### src/rtl/tlb_refill_ctrl_pkg.sv
// Shared definitions for the TLB refill controller: exception codes, table bases, FSM states.
// Optional round-robin tie arbitration is enabled with the TLB_REFILL_RR_EN macro.
package tlb_refill_ctrl_pkg;

   localparam logic [31:0] EXC_ITLB_MISS = 32'd12;
   localparam logic [31:0] EXC_DTLB_MISS = 32'd13;

   localparam logic [31:0] ITLB_BASE_ADDRESS_SHIFT_CORE0 = 32'h0000_8000;
   localparam logic [31:0] DTLB_BASE_ADDRESS_SHIFT_CORE0 = 32'h0000_C000;

   // src encoding used throughout: 0 = ITLB, 1 = DTLB
   localparam logic SRC_ITLB = 1'b0;
   localparam logic SRC_DTLB = 1'b1;

   typedef enum logic [2:0] {
      ST_IDLE  = 3'd0,
      ST_ADDR  = 3'd1,
      ST_ISSUE = 3'd2,
      ST_WAIT  = 3'd3,
      ST_RESP  = 3'd4
   } state_t;

   function automatic logic [31:0] exc_of(input logic src);
      return (src == SRC_DTLB) ? EXC_DTLB_MISS : EXC_ITLB_MISS;
   endfunction

endpackage

### src/rtl/tlb_refill_addr_gen.sv
// PTE address generation: table base of the requesting TLB plus the page index scaled to 4-byte entries.
// Carry out of the top bit is dropped (modulo 2^ADDR_W).
module tlb_refill_addr_gen
   import tlb_refill_ctrl_pkg::*;
#(
   parameter int              ADDR_W     = 32,
   parameter int              PAGE_SHIFT = 12,
   parameter logic [ADDR_W-1:0] ITLB_BASE = ADDR_W'(ITLB_BASE_ADDRESS_SHIFT_CORE0),
   parameter logic [ADDR_W-1:0] DTLB_BASE = ADDR_W'(DTLB_BASE_ADDRESS_SHIFT_CORE0)
) (
   input  logic              src,
   input  logic [ADDR_W-1:0] vaddr,
   output logic [ADDR_W-1:0] pte_addr
);

   logic [ADDR_W-1:0] base;
   logic [ADDR_W-1:0] index;

   always_comb begin
      base     = (src == SRC_DTLB) ? DTLB_BASE : ITLB_BASE;
      index    = (vaddr >> PAGE_SHIFT) << 2;
      pte_addr = base + index;
   end

endmodule

### src/rtl/tlb_refill_ctrl.sv
// TLB refill sequencer: arbitrates ITLB/DTLB misses and runs one PTE read on the shared memory port.
// Define TLB_REFILL_RR_EN for round-robin on simultaneous misses; otherwise DTLB has fixed priority.
module tlb_refill_ctrl
   import tlb_refill_ctrl_pkg::*;
#(
   parameter int              ADDR_W     = 32,
   parameter int              PAGE_SHIFT = 12,
   parameter logic [ADDR_W-1:0] ITLB_BASE = ADDR_W'(32'h0000_8000),
   parameter logic [ADDR_W-1:0] DTLB_BASE = ADDR_W'(32'h0000_C000)
) (
   input  logic              clk,
   input  logic              reset_n,
   input  logic              itlb_miss_i,
   input  logic [ADDR_W-1:0] itlb_vaddr_i,
   input  logic              dtlb_miss_i,
   input  logic [ADDR_W-1:0] dtlb_vaddr_i,
   output logic              mem_req_o,
   output logic [ADDR_W-1:0] mem_addr_o,
   input  logic              mem_gnt_i,
   input  logic              mem_rvalid_i,
   input  logic [ADDR_W-1:0] mem_rdata_i,
   output logic              itlb_done_o,
   output logic              dtlb_done_o,
   output logic [ADDR_W-1:0] pte_o,
   output logic              fault_o,
   output logic [31:0]       exc_code_o,
   output logic              busy_o
);

   state_t            state;
   logic              src_q;
   logic [ADDR_W-1:0] vaddr_q;
   logic [ADDR_W-1:0] addr_calc;
   logic              grant_dtlb;

`ifdef TLB_REFILL_RR_EN
   // Remembers who won the last tie; cleared so DTLB takes the first tie.
   logic last_dtlb_q;

   assign grant_dtlb = dtlb_miss_i & (~itlb_miss_i | ~last_dtlb_q);

   always_ff @(posedge clk or negedge reset_n) begin
      if (!reset_n) begin
         last_dtlb_q <= 1'b0;
      end else if (state == ST_IDLE && itlb_miss_i && dtlb_miss_i) begin
         last_dtlb_q <= grant_dtlb;
      end
   end
`else
   assign grant_dtlb = dtlb_miss_i;
`endif

   tlb_refill_addr_gen #(
      .ADDR_W     (ADDR_W),
      .PAGE_SHIFT (PAGE_SHIFT),
      .ITLB_BASE  (ITLB_BASE),
      .DTLB_BASE  (DTLB_BASE)
   ) u_addr_gen (
      .src      (src_q),
      .vaddr    (vaddr_q),
      .pte_addr (addr_calc)
   );

   always_ff @(posedge clk or negedge reset_n) begin
      if (!reset_n) begin
         state       <= ST_IDLE;
         src_q       <= SRC_ITLB;
         vaddr_q     <= '0;
         mem_req_o   <= 1'b0;
         mem_addr_o  <= '0;
         itlb_done_o <= 1'b0;
         dtlb_done_o <= 1'b0;
         pte_o       <= '0;
         fault_o     <= 1'b0;
         exc_code_o  <= '0;
         busy_o      <= 1'b0;
      end else begin
         itlb_done_o <= 1'b0;
         dtlb_done_o <= 1'b0;
         fault_o     <= 1'b0;
         case (state)
            ST_IDLE: begin
               if (itlb_miss_i || dtlb_miss_i) begin
                  src_q      <= grant_dtlb;
                  vaddr_q    <= grant_dtlb ? dtlb_vaddr_i : itlb_vaddr_i;
                  exc_code_o <= exc_of(grant_dtlb);
                  busy_o     <= 1'b1;
                  state      <= ST_ADDR;
               end
            end
            ST_ADDR: begin
               mem_addr_o <= addr_calc;
               mem_req_o  <= 1'b1;
               state      <= ST_ISSUE;
            end
            ST_ISSUE: begin
               if (mem_gnt_i) begin
                  mem_req_o <= 1'b0;
                  state     <= ST_WAIT;
               end
            end
            ST_WAIT: begin
               if (mem_rvalid_i) begin
                  pte_o       <= mem_rdata_i;
                  fault_o     <= ~mem_rdata_i[0];
                  itlb_done_o <= (src_q == SRC_ITLB);
                  dtlb_done_o <= (src_q == SRC_DTLB);
                  state       <= ST_RESP;
               end
            end
            ST_RESP: begin
               exc_code_o <= '0;
               busy_o     <= 1'b0;
               state      <= ST_IDLE;
            end
            default: state <= ST_IDLE;
         endcase
      end
   end

endmodule

### config.mk
export PLATFORM = ihp-sg13g2
export DESIGN_NAME = tlb_refill_ctrl
export DESIGN_NICKNAME = d
export VERILOG_FILES = /design/src/rtl/tlb_refill_ctrl_pkg.sv /design/src/rtl/tlb_refill_addr_gen.sv /design/src/rtl/tlb_refill_ctrl.sv
export SDC_FILE = /design/constraint.sdc
export NUM_CORES = 1
export LEC_CHECK = 0
export ABC_AREA = 1
export BUFFER_PORTS_ARGS = -buffer_cell sg13g2_buf_1
export CAP_MARGIN = 20
export CORE_MARGIN = 24
export CORE_UTILIZATION = 42
export DETAILED_ROUTE_END_ITERATION = 6
export GPL_TIMING_DRIVEN = 0
export PLACE_DENSITY = 0.73
export SYNTH_ARGS = -nofsm -noshare
export SYNTH_HDL_FRONTEND = slang
export SYNTH_SLANG_ARGS = --single-unit
### constraint.sdc
create_clock -name clk -period 2 [get_ports clk]
set_input_delay 0.2 -clock clk [delete_from_list [all_inputs] [get_ports clk]]
set_output_delay 0.2 -clock clk [all_outputs]
set_load 0.01 [all_outputs]
==> results.toml, run 1 <==
[floorplanning]
core_um2 = 16000
io_pins = 203
tap_cells = 0
die-area_um2 = 31100
initial_utilization_pct = 43.2
chipHeight_um = 176
row_count = 33
die_w_um = 176

[power]
share_comb_of_total_power_pct = 28.7
clkPwrFrac_pct = 16.2
p_leak_nw = 495
internal-power_mw = 4.82
power_density_nw_per_um2 = 739
swShare_pct = 26.5
p_sw_mw = 1.74
power_frac_seq_pct = 55.0
ir_drop_mv = 10.6

[setup_path]
crit_path_start_kind = "register"
cp_max_fo = 8
worstPathArrival_ns = 1.71
cp_slowest_cell = "nor4_2"
cp_cell_sequence = "inv_2, nand2_2, nor3_2, nor4_2, buf_8, buf_1, nor2_2, a21oi_2"
critPathCaptureType = "register"
path_class = "reg2reg"
critical_path_required_ns = 2.22
crit_path_max_incr_delay_ns = 0.43

[routing]
wl_um = 16000
first_iter_violations = 112
via_count = 3032
drcViolationCount = 0
firstDrtPassIters = 4
vias_per_cell = 5.00
detail-route-antenna-nets = 0
avgRoutedWirePerCell_um = 26.3

[outcome]
status = "finished, violations left"
violations = "max-fanout violations"

[sta]
timing.final.ws_setup_ns = 0.502
tns_ns = 0
max_slew.worst_pin.slew_ns = 0.543
drv_fanout = 1
post-route-period-util_pct = 74.9
setup_viol = 0
fin_crit_ns = 1.50
timing.slew.headroom_pct = 78.4
finClkSkew_ns = 0.00396
timing.final.hold_violations = 0
maxSlewViolCount = 0
clock.fmax_mhz = 667
rsz0062_at_grt = "false"

[clocking]
cts_max_path_buffers = 2
clock-sinks = 83
cts_buffers = 17
cts_tree = "done"
path_clk_slew_ns = 0.04
clock_latency_ns = 0.34
htreeDepth = 4
clock-root-buffer = "buf_4"
cts-resized-gates = 0

[hold_path]
min_path_type = "in2reg"

[grt]
grt_max_degree = 17
grt-ovfl-total = 0
track_usage_pct = 6.98
grt_pass1_wl_um = 23600
grt_antenna_before_repair = 0
grt_pass1_vias = 3367

[yosys]
synth-simple-area-share_pct = 12.6
synth-xor-area-share_pct = 0
avgSynthCellArea_um2 = 18.7
synth_compound_area_share_pct = 10.1
synth_comb_area_leader = "simple AND/OR/NAND/NOR gates"
yosys_warnings = 1
ys_ff_latch = 83
synth_cells = 369
ys.flop_type = "dfrbpq_1"
ys_seq_area_share_pct = 58.8
syn_area_um2 = 6910
synth_cell_types = 23
synthMuxAreaShare_pct = 8.66

[cells_and_area]
area_delta_synth_final_pct = 28.7
stdcell_count = 607
num-fill-cells = 868
final_common_cell = "buf_1"
drive_gt1_share_pct = 10.9
mostFrequentLayoutCells = "buf_1 (218), dfrbpq_1 (83), inv_1 (46)"
nNetsFinal = 698
n_antenna_cell = 0

[placement]
portBuffers = 138
place_hpwl_um = 13600
pre_cts_ws_ns = 0.484
place.gp.congestion = 0.593
placed_cells = 576

[job]
maxCapViolCount = 0
metal layers:
| layer | GRT usage (%) | share of wire (%) | wire [µm] |
|---|---|---|---|
| Metal3 | 12.3 | 51 | 8160 |
| Metal4 | 0 | 0.18 | 29 |
| Metal5 | 0 | 0 | 0 |
| Metal2 | 15.9 | 49 | 7800 |
final timing paths:
check                           startpoint             to  slack [ns]  cells after the start
max                               state[1]    vaddr_q[17]        0.50                      8
min                        mem_rdata_i[20]      pte_o[20]        0.05                      2
max reg2reg                       state[1]    vaddr_q[17]        0.50                      8
min reg2reg                  mem_addr_o[4]  mem_addr_o[4]        0.29                      2
max in group asynchronous          reset_n    vaddr_q[18]        0.98                      6
min in group asynchronous          reset_n       pte_o[6]        0.19                      2
stage by stage:
stage | cell area [µm²] | power (mW) | utilization (%) | hold slack (ns)
detailed placement | 8410 | 5.56 | 52.6 | 0.281
global route | 8890 | 6.95 | 55.6 | 0.0225
floorplan | 7190 | 4.80 | - | 0.258
global placement | 8200 | 5.44 | 51.3 | 0.277
finish | 8890 | 6.57 | 55.6 | 0.0502
CTS | 8890 | 6.64 | 55.6 | 0.0411
registers in the layout, indices dropped and copies added, names as in the netlist:
register,flops
exc_code_o,2
state,3
mem_req_o,1
mem_addr_o,21
dtlb_done_o,1
fault_o,1
pte_o,32
itlb_done_o,1
src_q,1
vaddr_q,20
critical path: cells and delay by family, from the launching register on:
| family | cells | cell delay [ns] |
|---|---|---|
| flops | 1 | 0.26 |
| simple gates | 4 | 0.59 |
| buf+inv | 3 | 0.48 |
| compound gates | 1 | 0.06 |
cell families after synthesis:
group | after synthesis
multiplexers | 33
buffers and inverters | 91
AO/OA/AOI/OAI | 65
other | 1
flip-flops | 83
AND/OR/NAND/NOR | 96
power groups by stage:
stage,clock (mW),combinational (mW),sequential [mW]
6_report,1.07,1.89,3.61
5_1_grt,1.16,2.11,3.68
4_1_cts,1.09,1.93,3.62
3_5_place_dp,0,1.92,3.64
3_3_place_gp,0,1.81,3.62
2_1_floorplan,0,1.09,3.71
layout make-up:
type                       instances  area (µm²)  share of cell area (%)
clock inverter                    13        70.8                   0.796
timing repair buffer             169        1240                    13.9
tie                               40         290                    3.26
clock buffer                      17         392                    4.41
multi-input combinational        194        2170                    24.4
sequential                        83        4070                    45.7
buffer                            57         484                    5.45
inverter                          34         187                    2.10
repair_timing:
item	4_1_cts	5_1_grt
endpoints found under the hold margin	1	0
setup buffers	0	0
hold buffers	1	0
Yosys cell counts, types with 3 or more instances:
| master | instances | area [µm²] |
|---|---|---|
| nand3_1 | 10 | 90.7 |
| nand2_1 | 27 | 196 |
| a21oi_2 | 18 | 261 |
| nor2_2 | 20 | 218 |
| buf_2 | 3 | 27.2 |
| buf_1 | 50 | 363 |
| nand2b_1 | 22 | 200 |
| dfrbpq_1 | 83 | 4070 |
| buf_8 | 4 | 94.3 |
| inv_1 | 33 | 180 |
| mux2_1 | 33 | 599 |
| a21oi_1 | 7 | 63.5 |
| nor2_1 | 9 | 65.3 |
| o21ai_1 | 38 | 345 |
Note: power is estimated with default switching activity, not from simulation.
==> run 2: changes to the inputs <==
ABC_AREA = 0   (was 1)
PLACE_DENSITY = 0.77   (was 0.73)
clock period = 1.33 ns   (was 2 ns; I/O delays follow)
==> run 2 against run 1 <==
  * The run still ends with max-fanout violations unresolved
  * Clock skew shrank 0.0014 ns
  * Synthesized area fell by 0.76%
  * Sequential cell count did not move
  * Synthesized cell count is 11% lower
  * Final cell count is 1.3% lower
  * Combinational power rose by 37%
  * Largest power group unchanged
==> results.toml, run 2 <==
[outcome]
status = "finished, violations left"
violations = "max-fanout violations"

[yosys]
ys_seq_area_share_pct = 59.3
yosysMostFrequentCell = "dfrbpq_1"
ys_ff_latch = 83
syn_area_um2 = 6860
ys.flop_type = "dfrbpq_1"
synth_commonest_cells = "dfrbpq_1 (83), buf_1 (46), mux2_1 (44)"
yosys_warnings = 1
yosysTopAreaCellShare_pct = 59.3
synth_top_area_cell = "dfrbpq_1"
avgSynthCellArea_um2 = 20.8
synth_cells = 329
synth_area_leaders = "dfrbpq_1 (59%), mux2_1 (12%), buf_1 (4.9%)"
synth_cell_types = 28

[routing]
firstDrtPassIters = 4
wl_metal4_um = 344
first_iter_violations = 179
avgRoutedWirePerCell_um = 28.6
vias_per_cell = 5.20
drcViolationCount = 0
wl_um = 17100
routedLengthmetal2_um = 10000
top_layer = "Metal4"
wl_metal3_um = 6780
detail-route-antenna-nets = 0
via_count = 3112

[cells_and_area]
multi_input_area_um2 = 2090
drive_gt1_share_pct = 7.01
largest_reg_flops = 32
nNetsFinal = 690
regArea_um2 = 4070
mostFrequentLayoutCells = "buf_1 (209), dfrbpq_1 (83), mux2_1 (44)"
area_delta_synth_final_pct = 36.8
largest_registers = "pte_o (32), mem_addr_o (21), vaddr_q (20)"
regMostFlops = "pte_o"
final_core_util_pct = 58.9
num-fill-cells = 813
final_common_cell = "buf_1"
n_antenna_cell = 0

[job]
maxCapViolCount = 0

[setup_path]
path_class = "reg2reg"
rr_worst_depth = 7
worstReg2RegStart = "state[2]"
cp_max_fo = 8
critPathCaptureType = "register"
worstPathArrival_ns = 1.44
r2r_slack_ns = 0.10
crit_path_start_kind = "register"
critical_path_required_ns = 1.55
worstReg2RegEnd = "mem_addr_o[8]"
cp_slowest_cell = "dfrbpq_1"
crit_path_max_incr_delay_ns = 0.23
cp_cell_sequence = "nand2b_2, nor2_2, buf_8, buf_4, buf_16, buf_2, mux2_1"

[sta]
setup_viol = 0
timing.slew.headroom_pct = 90.4
fin_crit_ns = 1.23
timing.final.hold_violations = 0
max_slew.worst_pin.slew_ns = 0.240
rsz0062_at_grt = "false"
post-route-period-util_pct = 92.3
drv_fanout = 1
clock.fmax_mhz = 814
finClkSkew_ns = 0.00260
maxSlewViolCount = 0

[grt]
grt_pass1_vias = 3311
grt_antenna_before_repair = 0
grt_pass1_wl_um = 25400
track_usage_pct = 7.61
grt_max_degree = 17
grt-ovfl-total = 0

[floorplanning]
chipHeight_um = 176
die_w_um = 176
tap_cells = 0
io_pins = 203
initial_utilization_pct = 43.1
core_um2 = 15900
die-area_um2 = 30900
row_count = 33

[placement]
portBuffers = 137
place.gp.congestion = 0.570
place_hpwl_um = 13700

[power]
power_density_nw_per_um2 = 1020
p_leak_nw = 482
fin_total_pwr_mw = 9.56
ir_drop_mv = 7.57

[hold_path]
min_path_type = "in2reg"
min_from = "dtlb_vaddr_i[21]"
hold_depth = 3
hold_end = "vaddr_q[21]"

[clocking]
cts_max_path_buffers = 2
cts_buffers = 17
path_clk_slew_ns = 0.03
clock-sinks = 83
htreeDepth = 4
cts_tree = "done"
clock_latency_ns = 0.33
clock-root-buffer = "buf_4"
## run 2: stage by stage
| stage | setup WS, ns | TNS (ns) | area [µm²] | hold slack (ns) | instances |
|---|---|---|---|---|---|
| after global routing | 0.0179 | 0 | 9380 | 0.000646 | 599 |
| after floorplan | 0.439 | 0 | 7140 | 0.192 | 368 |
| final | 0.102 | 0 | 9380 | 0.0153 | 599 |
| after global placement | -0.933 | -75.62 | 8140 | 0.273 | 505 |
| after detailed placement | -0.208 | -1.89 | 8340 | 0.281 | 533 |
| after CTS | 0.00967 | 0 | 9330 | 0.00223 | 595 |
## run 2: how the worst max path moves through the flow
| stage | from | end | cells past startpoint |
|---|---|---|---|
| after global routing | state[2] | mem_addr_o[8] | 7 |
| final | state[2] | mem_addr_o[8] | 7 |
| after CTS | state[2] | mem_addr_o[8] | 7 |
| after global placement | reset_n | mem_addr_o[4] | 1 |
| after detailed placement | state[2] | mem_addr_o[12] | 7 |
| after floorplan | state[2] | pte_o[0] | 5 |
## run 2: where the power goes
part / internal [mW] / switching, mW / total, mW
clock network: 0.936 / 0.639 / 1.58
registers: 4.94 / 0.449 / 5.39
logic: 1.39 / 1.21 / 2.59
## run 2: per-layer routing
layer	up-vias	global-route usage, %
Metal1	1627	-
Metal5	-	0
Metal3	71	10.7
Metal4	0	0
Metal2	1414	21.0
## run 2: kinds of logic (layout without fill, tap and decap cells)
logic type / after synthesis / in the layout / share of synthesized area, %
flops: 83 / 83 / 59.3
compound gates: 57 / 57 / 7.70
other cells: 1 / 40 / 0.106
mux: 48 / 48 / 12.8
simple gates: 68 / 68 / 8.49
xor+xnor: 7 / 7 / 1.48
buf+inv: 65 / 296 / 10.1
## run 2: critical path: cells and delay by family, from the launching register on
family | cells | cell delay (ns)
buffers and inverters | 4 | 0.46
flip-flops | 1 | 0.23
multiplexers | 1 | 0.18
AND/OR/NAND/NOR | 2 | 0.24
## run 2: layout make-up
type                    instances  area share (%)
inverters                       6           0.348
flip-flops and latches         83            43.3
repair buffers                201            19.0
clock buffers                  17            4.18
multi-input cells             180            22.3
tie cells                      40            3.09
plain buffers                  59            7.06
clock inverters                13           0.754
## run 2: timing repair
action / 4_1_cts / 5_1_grt
setup buffers: 0 / 2
hold buffers: 32 / 2
hold endpoints to repair: 33 / 2
gates resized for setup: 2 / 3
endpoints found under the setup margin: 13 / 19
==> run 3: changes to the inputs <==
CORE_UTILIZATION = 43   (was 42)
PLACE_DENSITY = 0.78   (was 0.77)
==> run 3 against run 2 <==
  * The run still ends with max-fanout violations unresolved
  * Sequential power hardly changed
  * Critical endpoint is now pte_o[17]
  * Hold slack better by 0.0036 ns
  * Power is 0.11% higher
  * Die area is 1.7% lower
  * Critical path depth is 1 lower
  * Largest power group unchanged
==> results.toml, run 3 (synthesis gave the netlist of run 2 again) <==
[outcome]
status = "finished, violations left"
violations = "max-fanout violations"

[setup_path]
critical_path_required_ns = 1.54
worstReg2RegEnd = "pte_o[17]"
cp_slowest_cell = "dfrbpq_1"
path_class = "reg2reg"
cp_cell_sequence = "nand2b_2, nor2_2, buf_8, buf_16, buf_1, mux2_1"
cp_num_buf_inv = 3
crit_family = "buffers and inverters"
crit_path_start_kind = "register"
r2r_slack_ns = 0.09
cp_max_fo = 8
worstPathArrival_ns = 1.45
rr_worst_depth = 6
worstReg2RegStart = "state[2]"
critPathCaptureType = "register"
crit_path_max_incr_delay_ns = 0.23

[routing]
wl_metal4_um = 415
via_count = 3111
detail-route-antenna-nets = 0
vias_per_cell = 5.20
wl_um = 17300
routedLengthmetal2_um = 9810
firstDrtPassIters = 4
first_iter_violations = 131
avgRoutedWirePerCell_um = 28.9
drcViolationCount = 0
wl_metal3_um = 7020

[cells_and_area]
final_common_cell = "buf_1"
area_delta_synth_final_pct = 36.7
nNetsFinal = 689
regArea_um2 = 4070
multi_input_area_um2 = 2090
num-fill-cells = 759
regMostFlops = "pte_o"
largest_reg_flops = 32
n_antenna_cell = 0
largest_registers = "pte_o (32), mem_addr_o (21), vaddr_q (20)"
mostFrequentLayoutCells = "buf_1 (210), dfrbpq_1 (83), mux2_1 (44)"
drive_gt1_share_pct = 6.69

[clocking]
cts_buffers = 17
cts_tree = "done"
clock-sinks = 83
cts_max_path_buffers = 2
clock-root-buffer = "buf_4"
htreeDepth = 4
cts_setup_buffers = 0
clock_latency_ns = 0.33
path_clk_slew_ns = 0.04

[hold_path]
hold_depth = 3
min_from = "dtlb_vaddr_i[18]"
hold_end = "vaddr_q[18]"
min_path_type = "in2reg"

[floorplanning]
row_count = 32
tap_cells = 0
chipHeight_um = 174
core_um2 = 15300
die_w_um = 174
initial_utilization_pct = 44.9
die-area_um2 = 30400
io_pins = 203

[placement]
place_hpwl_um = 13900
portBuffers = 137
pre_cts_ws_ns = -0.258
place.gp.congestion = 0.571

[sta]
timing.slew.headroom_pct = 90.6
maxSlewViolCount = 0
tns_ns = 0
rsz0062_at_grt = "false"
whs_ns = 0.0189
timing.final.hold_violations = 0
clock.fmax_mhz = 809
timing.final.ws_setup_ns = 0.0942
finClkSkew_ns = 0.00936
post-route-period-util_pct = 92.9
setup_viol = 0
max_slew.worst_pin.slew_ns = 0.235
fin_crit_ns = 1.24
drv_fanout = 1

[grt]
track_usage_pct = 7.57
grt_pass1_wl_um = 25100
grt_max_degree = 17
grt_pass1_vias = 3259
grt-ovfl-total = 0
grt_antenna_before_repair = 0

[power]
ir_drop_mv = 79.2
power_density_nw_per_um2 = 1020
fin_total_pwr_mw = 9.57
p_leak_nw = 440

[job]
maxCapViolCount = 0
## run 3: cell count changes in the layout (fill, tap and decap cells not counted), sizes merged
| cell | previous run | this run |
|---|---|---|
| buf | 243 | 242 |
## run 3: layout make-up
class                           count  share of cell area (%)
Clock inverter                     13                   0.754
Inverter                            6                   0.348
Sequential cell                    83                    43.4
Tie cell                           40                    3.10
Multi-Input combinational cell    180                    22.3
Buffer                             59                    7.06
Clock buffer                       17                    4.18
Timing Repair Buffer              200                    18.9
## run 3: repair_timing
| item | 4_1_cts | 5_1_grt |
|---|---|---|
| hold endpoints to repair | 29 | 5 |
| resized for setup | 3 | 1 |
| endpoints found under the setup margin | 12 | 7 |
| hold buffers | 29 | 5 |
| cloned | 0 | 0 |
## run 3: worst max path at each step
stage | from | end | slack (ns) | cells past startpoint
after floorplan | state[2] | pte_o[0] | 0.44 | 5
after global placement | reset_n | mem_addr_o[7] | -0.95 | 1
after detailed placement | state[2] | mem_addr_o[13] | -0.26 | 7
after CTS | state[2] | mem_addr_o[13] | 0.05 | 7
after global routing | state[2] | mem_addr_o[19] | 0.005 | 8
final | state[2] | pte_o[17] | 0.09 | 6
## run 3: worst reg2reg max path, delay by kind of cell (launching register included)
kind / cells / stage delay [ns]
buffers and inverters: 3 / 0.39
flip-flops: 1 / 0.23
multiplexers: 1 / 0.23
AND/OR/NAND/NOR: 2 / 0.28
## run 3: metal layers
layer,share of wire [%],vias to the layer above,global-route usage (%)
Metal5,0.11,-,0
Metal4,2.4,2,0.233
Metal3,41,60,11.2
Metal2,57,1424,19.9
Metal1,-,1625,-
## run 3: power breakdown
part | switching [mW] | internal [mW]
logic | 1.22 | 1.38
registers | 0.441 | 4.94
clock network | 0.650 | 0.935
## run 3: stage by stage
step	instance area, µm²	std cells	util (%)
2_1_floorplan	7140	368	-
4_1_cts	9290	593	60.8
6_report	9380	598	61.4
5_1_grt	9380	598	61.4
3_5_place_dp	8350	534	54.7
3_3_place_gp	8140	505	53.3
